===== config.mk =====
export PLATFORM = asap7
export DESIGN_NAME = demux_1a8_seq
export DESIGN_NICKNAME = d
export VERILOG_FILES = /design/src/rtl/demux_1a8_seq.sv
export SDC_FILE = /design/constraint.sdc
export NUM_CORES = 1
export LEC_CHECK = 0
export BUFFER_PORTS_ARGS = -buffer_cell BUFx4_ASAP7_75t_R
export CAP_MARGIN = 20
export CORE_MARGIN = 1.2
export CORE_UTILIZATION = 45
export CORNER = TC
export DETAILED_ROUTE_END_ITERATION = 10
export GPL_TIMING_DRIVEN = 0
export PLACE_DENSITY = 0.7
export SLEW_MARGIN = 20
export SYNTH_ARGS = -nofsm -noshare
export SYNTH_HDL_FRONTEND = slang
export SYNTH_SLANG_ARGS = --single-unit

===== constraint.sdc =====
# times in ps, capacitances in fF
create_clock -name CLK -period 260 [get_ports CLK]
set_input_delay 39 -clock CLK [delete_from_list [all_inputs] [get_ports CLK]]
set_output_delay 39 -clock CLK [all_outputs]
set_load 0.5 [all_outputs]

===== src/rtl/demux_1a8_seq.sv =====
// Registered 1-to-8 demultiplexer/deserializer: addressed lane writes or sequential
// 8-beat frame fill with valid/ack hand-off. Optional macro DEMUX_CLR_ON_ACK_EN clears lanes on ack.
module demux_1a8_seq #(
    parameter int DW = 1
) (
    input  logic          CLK,
    input  logic          RST,
    input  logic [DW-1:0] DIN,
    input  logic [2:0]    SEL,
    input  logic          WE,
    input  logic          SER_EN,
    input  logic          IN_VALID,
    output logic          IN_READY,
    output logic [DW-1:0] Q0,
    output logic [DW-1:0] Q1,
    output logic [DW-1:0] Q2,
    output logic [DW-1:0] Q3,
    output logic [DW-1:0] Q4,
    output logic [DW-1:0] Q5,
    output logic [DW-1:0] Q6,
    output logic [DW-1:0] Q7,
    output logic [2:0]    CNT,
    output logic          OUT_VALID,
    input  logic          OUT_ACK
);

    typedef enum logic [1:0] {
        IDLE = 2'd0,
        FILL = 2'd1,
        HOLD = 2'd2
    } state_t;

    state_t        state_r;
    state_t        state_n;
    logic [2:0]    cnt_r;
    logic [2:0]    cnt_n;
    logic          ov_r;
    logic          ov_n;
    logic [DW-1:0] q_r [8];
    logic          wr_en_s;
    logic [2:0]    wr_idx_s;
    logic          clr_s;

    // Next-state, lane-write selection and frame bookkeeping
    always_comb begin
        state_n  = state_r;
        cnt_n    = cnt_r;
        ov_n     = ov_r;
        wr_en_s  = 1'b0;
        wr_idx_s = 3'd0;
        clr_s    = 1'b0;
        case (state_r)
            IDLE: begin
                // A frame start wins over a simultaneous addressed write
                if (SER_EN && IN_VALID) begin
                    wr_en_s  = 1'b1;
                    wr_idx_s = 3'd0;
                    cnt_n    = 3'd1;
                    state_n  = FILL;
                end else if (WE) begin
                    wr_en_s  = 1'b1;
                    wr_idx_s = SEL;
                end else begin
                    state_n  = IDLE;
                end
            end
            FILL: begin
                if (IN_VALID) begin
                    wr_en_s  = 1'b1;
                    wr_idx_s = cnt_r;
                    cnt_n    = cnt_r + 3'd1;
                    if (cnt_r == 3'd7) begin
                        ov_n    = 1'b1;
                        state_n = HOLD;
                    end else begin
                        state_n = FILL;
                    end
                end else begin
                    state_n = FILL;
                end
            end
            HOLD: begin
                if (OUT_ACK) begin
                    ov_n    = 1'b0;
                    state_n = IDLE;
`ifdef DEMUX_CLR_ON_ACK_EN
                    clr_s   = 1'b1;
`else
                    clr_s   = 1'b0;
`endif
                end else begin
                    state_n = HOLD;
                end
            end
            default: begin
                state_n = IDLE;
                cnt_n   = 3'd0;
                ov_n    = 1'b0;
            end
        endcase
    end

    // State, pointer, valid flag and lane registers
    always_ff @(posedge CLK) begin
        if (RST) begin
            state_r <= IDLE;
            cnt_r   <= 3'd0;
            ov_r    <= 1'b0;
            for (int i = 0; i < 8; i++) begin
                q_r[i] <= {DW{1'b0}};
            end
        end else begin
            state_r <= state_n;
            cnt_r   <= cnt_n;
            ov_r    <= ov_n;
            for (int i = 0; i < 8; i++) begin
                if (clr_s) begin
                    q_r[i] <= {DW{1'b0}};
                end else if (wr_en_s && (wr_idx_s == 3'(i))) begin
                    q_r[i] <= DIN;
                end else begin
                    q_r[i] <= q_r[i];
                end
            end
        end
    end

    assign IN_READY  = ~RST & (state_r != HOLD);
    assign CNT       = cnt_r;
    assign OUT_VALID = ov_r;
    assign Q0        = q_r[0];
    assign Q1        = q_r[1];
    assign Q2        = q_r[2];
    assign Q3        = q_r[3];
    assign Q4        = q_r[4];
    assign Q5        = q_r[5];
    assign Q6        = q_r[6];
    assign Q7        = q_r[7];

endmodule


==> results of run 1 <==
-- worst max-delay path: cells and delay by family (launching register included) --
kind | cells | cell delay, ps
and+or+nand+nor | 3 | 78
AOI/OAI and AO/OA | 2 | 71
buffers and inverters | 2 | 40
DFF | 1 | 74
-- per-stage QoR --
step                      setup WS [ps]  hold slack (ps)  utilization (%)  instances  setup TNS (ps)
after CTS                        -5.323            11.13            66.09        171          -25.80
after global placement           -13.30            61.80            62.38        161          -67.64
after floorplan                  -5.907            33.71                -        104          -24.87
after detailed placement         -15.24            61.58            62.38        161          -77.31
after global routing             -14.24            9.548            66.67        172          -98.46
final                            -7.472            11.09            66.67        172          -49.31
-- per-layer routing --
metal / share of wire (%) / vias to the layer above / global-route usage, %
M7: 0 / - / 0
M6: 0 / 0 / 0
M5: 5.4 / 0 / 2.820
M4: 8.2 / 17 / 2.470
M3: 46 / 55 / 11.27
M2: 41 / 592 / 14.24
M1: - / 440 / -
-- report_power, final --
group	internal, mW	total, mW	leakage, nW	switching, mW
Sequential	0.0667	0.0684	3.15	0.00171
Clock	0.0157	0.0371	0.273	0.0214
Combinational	0.0215	0.0384	13.5	0.0169
-- cells in the final DEF, fill, tap and decap left out, types with 4 or more instances in the layout --
master,instances
BUFx4,21
BUFx6f,7
BUFx2,5
DFFHQNx1,13
NAND2x1,4
AO21x1,7
OA211x2,10
AND3x1,12
OA21x2,4
BUFx3,5
OR4x1,8
INVx1,14
-- sequential cells by signal, summed over array words and instances (netlist names) --
| register | count |
|---|---|
| CNT | 3 |
| q_r | 8 |
| state_r | 2 |
| OUT_VALID | 1 |
-- area by class of cell --
cell class / instances / area share (%)
flip-flops and latches: 14 / 24.39
plain buffers: 6 / 4.427
well taps: 36 / 6.250
clock buffers: 4 / 1.736
inverters: 18 / 5.208
multi-input cells: 66 / 40.54
repair buffers: 28 / 17.45
-- worst paths after layout --
path | endpoint
worst min-delay path | CNT[2]$_SDFFE_PP0P_
worst max-delay path | q_r[1][0]$_SDFFCE_PN0P_
worst min register to register | q_r[0][0]$_SDFFCE_PN0P_
worst max register to register | q_r[1][0]$_SDFFCE_PN0P_
-- what timing repair did --
item,in CTS,in global routing
setup buffers,6,1
hold buffers,0,0
endpoints found under the setup margin,8,8
gates resized for setup,0,1
pin swaps,11,7
endpoints found under the hold margin,0,0
-- logic make-up after synthesis --
family / count (synthesis) / synth area share, %
compound gates: 32 / 28.12
flops: 14 / 32.67
buf+inv: 24 / 12.84
simple gates: 34 / 26.37
==> results by group, run 1 <==
Status
  • Status: finished with violations
  • Violated checks: setup timing

STA
  • Final period utilization: 102.9%
  • Slew @ Worst Pin: 61.90 ps
  • Worst rel slew slack: 80.66%
  • Fmax: 3.739 GHz
  • # setup viols final: 8
  • Min cycle time layout: 267.5 ps
  • Final Hold Vio Count: 0
  • Final Worst Setup Slack: -7.472 ps
  • Final Skew: 2.843 ps
  • Unrepaired setup endpoints after global routing: true
  • Max Slew Vio Count: 0

Detailed routing
  • M2 WL: 114 um
  • Drt drc: 0
  • WL M3: 127 um
  • Vias per inst: 6.419
  • Final WL: 279 um
  • M4 Routed Length: 23 um
  • Wire per inst: 1.622 um
  • Antenna Nets Post-Route: 0
  • Total number of vias: 1104
  • Initial DRC Count: 29
  • Drt pass-1 iters: 2

Yosys
  • Most frequent cells after synthesis: 15 x INVx1, 14 x DFFHQNx1, 12 x AND3x1
  • Average size of a mapped cell: 0.1201 um2
  • Post-Syn Area: 12.50 um2
  • Post-synth top flop: DFFHQNx1
  • Ys async rst share: 0%
  • Main area contributors after synthesis: DFFHQNx1 33%, OA211x2 9.3%, AND3x1 8.4%, OR4x1 6.5%, INVx1 5.3%
  • Cell variety after synth: 26
  • Seq/Total Area, Yosys: 32.67%
  • Cell taking the most area after synthesis: DFFHQNx1
  • Cell with the most instances after synthesis: INVx1
  • Synthesized Nets: 114
  • #FFs+latches synth: 14
  • Syn. warnings: 1
  • Mapped Cells: 104
  • Synth top area share: 32.67%

Die
  • Std-Cell Rows: 18
  • Die X: 7.669 um
  • DIE HEIGHT: 7.669 um
  • Core Box Area: 25.19 um2
  • I/O pins: 23
  • Die ar.: 58.81 um2
  • Starting Density: 49.60%

Clock network
  • CTS tree: built
  • CTS root buf: BUFx2
  • Clock latency on the worst-skew pair: 43 ps
  • Clock Sink Count: 14
  • CTS buffer count: 3
  • H-tree depth: 1
  • Clock-pin slew on the worst setup and hold paths: 27 ps
  • Clk buf depth: 2

Layout
  • Layout area overhead: 34.42%
  • NumNets Final: 147
  • Multi-input gate area: 6.809 um2
  • Share of cells above drive strength 1: 45.59%
  • Filler Cell Count: 154
  • Register area: 4.097 um2
  • # diodes: 0
  • Post-route cell area: 16.80 um2

Setup path
  • Worst EP required: 300 ps
  • Startpoint types: flop
  • CP max stage delay: 74 ps
  • CP max stage cell: DFFHQNx2
  • R2r setup slk: -7 ps
  • CP startpoint: state_r[0]$_SDFFE_PP0P_
  • WS Path Type: reg2reg
  • Most frequent cell on the critical path: BUFx6f
  • CP arrival: 307 ps
  • CP Cell Sequence: AND2x4, AND3x1, BUFx6f, AO32x1, BUFx6f, OR4x1, OA211x2
  • Reg-to-Reg Start: state_r[0]$_SDFFE_PP0P_
  • CP Max Fanout: 6
  • Reg2reg path depth: 7
  • Critical path endpoint category: flop

Placed design
  • Area post-placement: 15.72 um2
  • GP Congestion: 0.4926
  • Detail Placement HPWL: 197.4 um
  • Buffers on Ports: 21

Power and ir drop
  • Pwr Total: 0.1439 mW
  • Worst vdd ir: 3474 uV
  • LEAKAGE: 16.93 nW
  • Pwr Density: 8568 mW/mm2

Min path
  • Hold depth: 2
  • Hold_sp: RST
  • Hold WC Path Type: in2reg

GRT
  • Largest net degree at the start of global routing: 11
  • Gr usage total: 6.272%
  • Grt total ovfl: 0
  • First-pass GRT wire length: 472 um
  • Vias in the first global route: 1034

Job
  • Maxcap violations: 0
(Power assumes the default switching activity.)
==> run 2: changes to the inputs <==
Settings changed: ABC_CLOCK_PERIOD_IN_PS set to 225, SETUP_SLACK_MARGIN set to 15.0.
Clock period 260 ps to 225 ps, I/O delays scaled along.
==> results by group, run 2 (same netlist as run 1, synthesis figures left out) <==
Clock network
  • CTS tree: built
  • CTS buffer count: 3 (unchanged)
  • H-tree depth: 1 (unchanged)
  • CTS root buf: BUFx2
  • Clock latency on the worst-skew pair: 43 ps (about the same)
  • Hold-fix buffers, CTS: 0 (unchanged)
  • Clock-pin slew on the worst setup and hold paths: 26 ps (about the same)
  • Clk buf depth: 2 (unchanged)
  • Clock Sink Count: 14 (unchanged)

Setup path
  • CP Max Fanout: 8 (+2)
  • CP arrival: 305 ps (-2 ps)
  • Worst EP required: 265 ps (-34 ps)
  • Startpoint types: flop
  • WS Path Type: reg2reg
  • Critical path endpoint category: flop

Die
  • Die ar.: 58.81 um2 (unchanged)
  • Die X: 7.669 um (unchanged)
  • DIE HEIGHT: 7.669 um (unchanged)
  • Starting Density: 49.60% (unchanged)
  • I/O pins: 23 (unchanged)
  • Std-Cell Rows: 18 (unchanged)
  • Core Box Area: 25.19 um2 (unchanged)

Detailed routing
  • Antenna Nets Post-Route: 0 (unchanged)
  • Drt drc: 0 (unchanged)
  • Total number of vias: 1112 (+0.72%)
  • Vias per inst: 6.391 (-0.43%)
  • Wire per inst: 1.569 um (-3.3%)
  • Final WL: 273 um (-2.2%)
  • Drt pass-1 iters: 4 (+2)
  • Initial DRC Count: 16 (-45%)

Job
  • Maxcap violations: 0 (unchanged)

Placed design
  • Pre-CTS setup slack: -51.50 ps (-36.26 ps)
  • Buffers on Ports: 21 (unchanged)
  • GP Congestion: 0.4857 (-1.4%)
  • Detail Placement HPWL: 190.7 um (-3.4%)
  • DP Cell Count: 161 (unchanged)

Layout
  • Share of cells above drive strength 1: 47.83% (+2.2 points)
  • Post-Route Utilization: 68.52% (+1.9 points)
  • Layout area overhead: 38.16%
  • Most frequent cells in the layout: 20 x BUFx4, 13 x DFFHQNx1, 13 x INVx1
  • # diodes: 0 (unchanged)
  • Largest Register: q_r
  • Commonest non-fill, non-tap cell in the layout: BUFx4
  • Largest register FFs: 8 (unchanged)
  • Layout Cells excl Fill: 174 (+1.2%)
  • NumNets Final: 149 (+1.4%)
  • Filler Cell Count: 135 (-12%)

Power and ir drop
  • Worst vdd ir: 3998 uV (+15%)
  • Power Internal: 0.1217 mW (+17%)
  • Sw Share: 27.65% (-0.13 points)
  • Part of the power in combinational logic: 27.7% (+1.0 points)
  • Psw: 0.04653 mW (+16%)
  • Pwr Density: 9749 mW/mm2 (+14%)
  • Seq pwr share: 46.9% (-0.7 points)
  • Clock power share: 25.4% (-0.4 points)
  • LEAKAGE: 17.85 nW (+5.4%)
  • Pwr Total: 0.1683 mW (+17%)

GRT
  • Grt total ovfl: 0 (unchanged)
  • M3 Usage GRT: 10.14% (-1.1 points)
  • Largest net degree at the start of global routing: 11 (unchanged)
  • Gr usage total: 5.950% (-0.32 points)
  • First-pass GRT wire length: 449 um (-4.9%)
  • M2 GRT Util: 13.52% (-0.72 points)
  • M4 Track Usage GR: 2.258% (-0.21 points)
  • Gr busiest metal: M2
  • Vias in the first global route: 1041 (+0.68%)

STA
  • Slew @ Worst Pin: 59.54 ps (-2.353 ps)
  • Fmax: 3.775 GHz (+0.97%)
  • Worst rel slew slack: 81.39% (+0.74 points)
  • Final period utilization: 117.7% (+15 points)
  • Min cycle time layout: 264.9 ps (-2.579 ps)
  • Final Worst Setup Slack: -39.89 ps (-32.42 ps)
  • Final Skew: 2.210 ps (-0.6330 ps)
  • Final Hold Vio Count: 0 (unchanged)
  • Max Slew Vio Count: 0 (unchanged)
  • Unrepaired setup endpoints after global routing: true
  • # setup viols final: 10 (+2)

Status
  • Status: finished with violations
  • Violated checks: setup timing

Min path
  • Hold WC Path Type: in2reg
-- run 2: changes by cell type in the layout (fill, tap and decap cells not counted), sizes merged --
cell / change
BUF: +2
-- run 2: worst max-delay path, cell delays in order (launching register included) --
cell	delay [ps]
DFFHQNx2	72
AND2x4	26
AND3x1	18
BUFx6f	19
AO32x1	33
BUFx6f	22
OR4x1	36
OA211x2	35
-- run 2: per-stage QoR --
step                      instance area, um2  hold WS (ps)  setup TNS, ps
after floorplan                        12.52         28.46         -288.7
after global placement                 15.72         56.50         -344.4
after detailed placement               15.72         56.80         -360.9
after CTS                              17.09         6.307         -296.5
after global routing                   17.26         4.473         -380.2
final                                  17.26         6.418         -318.3
-- run 2: path summary, 6_finish.rpt --
check	from	endpoint	slack [ps]	cells past startpoint
worst max-delay path	state_r[0]$_SDFFE_PP0P_	q_r[0][3]$_SDFFCE_PN0P_	-40	7
worst min-delay path	RST	CNT[2]$_SDFFE_PP0P_	6	2
worst max register to register	state_r[0]$_SDFFE_PP0P_	q_r[0][3]$_SDFFCE_PN0P_	-40	7
worst min register to register	q_r[0][0]$_SDFFCE_PN0P_	q_r[0][0]$_SDFFCE_PN0P_	69	2
-- run 2: what timing repair did --
action | in CTS | in global routing
endpoints found under the setup margin | 11 | 14
gates cloned | 0 | 0
gates resized for setup | 8 | 3
pin swaps | 18 | 13
setup buffers | 9 | 0
-- run 2: power by group through the flow --
stage | Combinational [mW] | Sequential (mW) | Clock, mW
floorplan | 0.0261 | 0.0823 | 0
global route | 0.0490 | 0.0791 | 0.0462
global placement | 0.0384 | 0.0825 | 0
CTS | 0.0458 | 0.0790 | 0.0432
detailed placement | 0.0385 | 0.0825 | 0
finish | 0.0466 | 0.0789 | 0.0428
-- run 2: layer usage --
| metal | wire [um] | part of all wire (%) |
|---|---|---|
| M7 | 0 | 0 |
| M6 | 0 | 0 |
| M5 | 19 | 7.0 |
| M4 | 31 | 11 |
| M3 | 117 | 43 |
| M2 | 105 | 38 |
-- run 2: final cells by class --
cell class | count | area [um2] | share of cell area, %
Tap cell | 36 | 1.050 | 6.081
Multi-Input combinational cell | 66 | 6.926 | 40.12
Clock buffer | 4 | 0.2916 | 1.689
Sequential cell | 14 | 4.097 | 23.73
Timing Repair Buffer | 30 | 3.208 | 18.58
Buffer | 6 | 0.7582 | 4.392
Inverter | 18 | 0.9331 | 5.405
==> run 3: changes to the inputs <==
Settings changed: ABC_AREA set to 1, PLACE_DENSITY 0.7 to 0.69.
==> results by group, run 3 <==
Setup path
  • Reg-to-Reg Start: state_r[0]$_SDFFE_PP0P_
  • Reg2reg path depth: 6 (-1)
  • R2r setup slk: -10 ps (+30 ps)
  • CP Max Fanout: 8 (unchanged)
  • Critical path endpoint category: flop
  • Worst EP required: 257 ps (-8 ps)
  • CP Cell Sequence: BUFx6f, NAND3x2, NOR2x1, NOR2x2, NOR3x1, NOR2x2
  • CP startpoint: state_r[0]$_SDFFE_PP0P_
  • CP arrival: 267 ps (-38 ps)
  • Most frequent cell on the critical path: NOR2x2
  • Startpoint types: flop
  • WS Path Type: reg2reg
  • CP max stage delay: 75 ps (+3 ps)
  • CP max stage cell: DFFHQNx2
  • FF-to-FF End: q_r[1][1]$_DFFE_PP_
  • CP Capture Point: q_r[1][1]$_DFFE_PP_

Min path
  • Hold depth: 3 (+1)
  • Hold WC Path Type: in2reg

Detailed routing
  • Total number of vias: 1056 (-5.0%)
  • Drt drc: 0 (unchanged)
  • Wire per inst: 1.278 um (-19%)
  • Antenna Nets Post-Route: 0 (unchanged)
  • Drt pass-1 iters: 2 (-2)
  • Initial DRC Count: 2 (-14)
  • Vias per inst: 5.151 (-19%)
  • Final WL: 262 um (-4.0%)

Yosys
  • Average size of a mapped cell: 0.1230 um2 (+2.4%)
  • Simple logic cell fraction of the synthesized area: 44.85% (+18 points)
  • Mapped Cells: 130 (+25%)
  • XOR/XNOR Fraction of Synth Area: 0% (unchanged)
  • Largest family of logic cells by synthesized area: simple AND/OR/NAND/NOR gates
  • Post-synth top flop: DFFHQNx1
  • Synth top area share: 25.52% (-7.1 points)
  • Post-Syn Area: 15.99 um2 (+28%)
  • Post-synthesis compound-gate area fraction: 20.69% (-7.4 points)
  • Most frequent cells after synthesis: 26 x NOR2x1, 16 x INVx1, 14 x DFFHQNx1
  • Cell variety after synth: 21 (-19%)
  • Syn. warnings: 1 (unchanged)
  • Adder-Cell Fraction of Synth Area: 0% (unchanged)
  • Seq/Total Area, Yosys: 25.52% (-7.1 points)
  • Synthesized Nets: 140 (+23%)
  • Cell with the most instances after synthesis: NOR2x1
  • Ys async rst share: 0% (unchanged)
  • Main area contributors after synthesis: DFFHQNx1 26%, NOR2x1 14%, NOR2x2 8.2%, AOI21x1 8.0%, NOR3x1 8.0%
  • #FFs+latches synth: 14 (unchanged)
  • Cell taking the most area after synthesis: DFFHQNx1

STA
  • Final Hold Vio Count: 0 (unchanged)
  • Fmax: 4.257 GHz (+13%)
  • Setup TNS: -59.37 ps (+258.9 ps)
  • Hold slack: 20.70 ps (+14.29 ps)
  • Final period utilization: 104.4% (-13 points)
  • # setup viols final: 8 (-2)
  • Worst rel slew slack: 78.03% (-3.4 points)
  • Unrepaired setup endpoints after global routing: true
  • Min cycle time layout: 234.9 ps (-29.96 ps)
  • Slew @ Worst Pin: 70.29 ps (+10.75 ps)
  • Final Worst Setup Slack: -9.930 ps (+29.96 ps)
  • Max Slew Vio Count: 0 (unchanged)
  • Final Skew: 3.889 ps (+1.680 ps)

Layout
  • Layout area overhead: 30.08%
  • Largest Register: q_r
  • Multi-input gate area: 10.60 um2 (+53%)
  • NumNets Final: 174 (+17%)
  • Register area: 4.097 um2 (unchanged)
  • Commonest non-fill, non-tap cell in the layout: NOR2x1
  • Post-route cell area: 20.81 um2 (+21%)
  • # diodes: 0 (unchanged)
  • Largest register FFs: 8 (unchanged)
  • Most frequent cells in the layout: 26 x NOR2x1, 20 x BUFx4, 14 x INVx1
  • Filler Cell Count: 200 (+48%)
  • Layout Cells excl Fill: 205 (+18%)
  • Share of cells above drive strength 1: 42.33% (-5.5 points)

Clock network
  • CTS buffer count: 3 (unchanged)
  • Clock latency on the worst-skew pair: 44 ps (about the same)
  • H-tree depth: 1 (unchanged)
  • Hold-fix buffers, CTS: 0 (unchanged)
  • CTS tree: built
  • CTS root buf: BUFx2
  • Clk buf depth: 2 (unchanged)
  • Clock Sink Count: 14 (unchanged)
  • Clock-pin slew on the worst setup and hold paths: 29 ps (+3 ps)

Power and ir drop
  • LEAKAGE: 19.16 nW (+7.4%)
  • Pwr Density: 10020 mW/mm2 (+2.7%)
  • Worst vdd ir: 5246 uV (+31%)
  • Pwr Total: 0.2084 mW (+24%)

GRT
  • Vias in the first global route: 1057 (+1.5%)
  • Largest net degree at the start of global routing: 11 (unchanged)
  • Gr usage total: 5.042% (-0.91 points)
  • First-pass GRT wire length: 448 um (-0.22%)
  • Grt total ovfl: 0 (unchanged)

Placed design
  • Detail Placement HPWL: 215.1 um (+13%)
  • Buffers on Ports: 21 (unchanged)
  • DP Cell Count: 193 (+20%)
  • GP Congestion: 0.4699 (-3.3%)
  • Area post-placement: 19.45 um2 (+24%)

Die
  • I/O pins: 23 (unchanged)
  • Die ar.: 69.91 um2 (+19%)
  • Die X: 8.361 um (+9.0%)
  • DIE HEIGHT: 8.361 um (+9.0%)
  • Std-Cell Rows: 21 (+3)
  • Core Box Area: 33.37 um2 (+32%)
  • Starting Density: 47.92% (-1.7 points)

Job
  • Maxcap violations: 0 (unchanged)

Status
  • Status: finished with violations
  • Violated checks: setup timing
[run 3: power by group]
part / switching, mW / total [mW] / internal (mW)
Combinational: 0.0404 / 0.0749 / 0.0345
Clock: 0.0260 / 0.0478 / 0.0218
Sequential: 0.00413 / 0.0857 / 0.0815
Total: 0.0705 / 0.208 / 0.138
[run 3: critical path, delay by kind of cell (launching register included)]
kind	cells	cell delay (ps)
buffers and inverters	1	27
AND/OR/NAND/NOR	5	117
flip-flops	1	75
[run 3: cell families (layout without fill, tap and decap cells)]
family,count (synthesis),count (layout)
AOI/OAI and AO/OA,30,30
buffers and inverters,24,57
DFF,14,14
and+or+nand+nor,62,62
[run 3: worst min-delay path by stage]
stage,from,endpoint
after floorplan,RST,CNT[2]$_SDFFE_PP0P_
after global placement,q_r[1][0]$_SDFFCE_PN0P_,q_r[1][0]$_SDFFCE_PN0P_
after detailed placement,q_r[1][0]$_SDFFCE_PN0P_,q_r[1][0]$_SDFFCE_PN0P_
after CTS,IN_VALID,state_r[0]$_SDFFE_PP0P_
after global routing,IN_VALID,state_r[0]$_SDFFE_PP0P_
final,IN_VALID,state_r[0]$_SDFFE_PP0P_
[run 3: layer usage]
| metal | wire (um) | vias to the layer above | GRT usage [%] | share of wire [%] |
|---|---|---|---|---|
| M1 | - | 475 | - | - |
| M2 | 106 | 540 | 10.55 | 40 |
| M3 | 126 | 29 | 9.880 | 48 |
| M4 | 16 | 12 | 1.740 | 6.1 |
| M5 | 13 | 0 | 2.614 | 5.0 |
| M6 | 0 | 0 | 0 | 0 |
| M7 | 0 | - | 0 | 0 |
[run 3: timing repair]
action,4_1_cts,5_1_grt
cloned,0,0
endpoints found under the setup margin,13,16
hold endpoints to repair,0,0
pin swaps,22,9
setup buffers,7,1
gates resized for setup,4,2
[run 3: area by class of cell]
class                      count  area share, %
clock buffer                   4          1.612
tap                           42          5.886
multi-input combinational     92          50.95
timing repair buffer          29          14.72
sequential                    14          19.69
buffer                         6          2.943
inverter                      18          4.205
[run 3: per-stage QoR]
| step | util [%] | worst slack [ps] |
|---|---|---|
| 4_1_cts | 61.99 | -11.25 |
| 2_1_floorplan | - | -13.84 |
| 5_1_grt | 62.34 | -19.03 |
| 3_3_place_gp | 58.28 | -26.35 |
| 6_report | 62.34 | -9.930 |
| 3_5_place_dp | 58.28 | -27.70 |
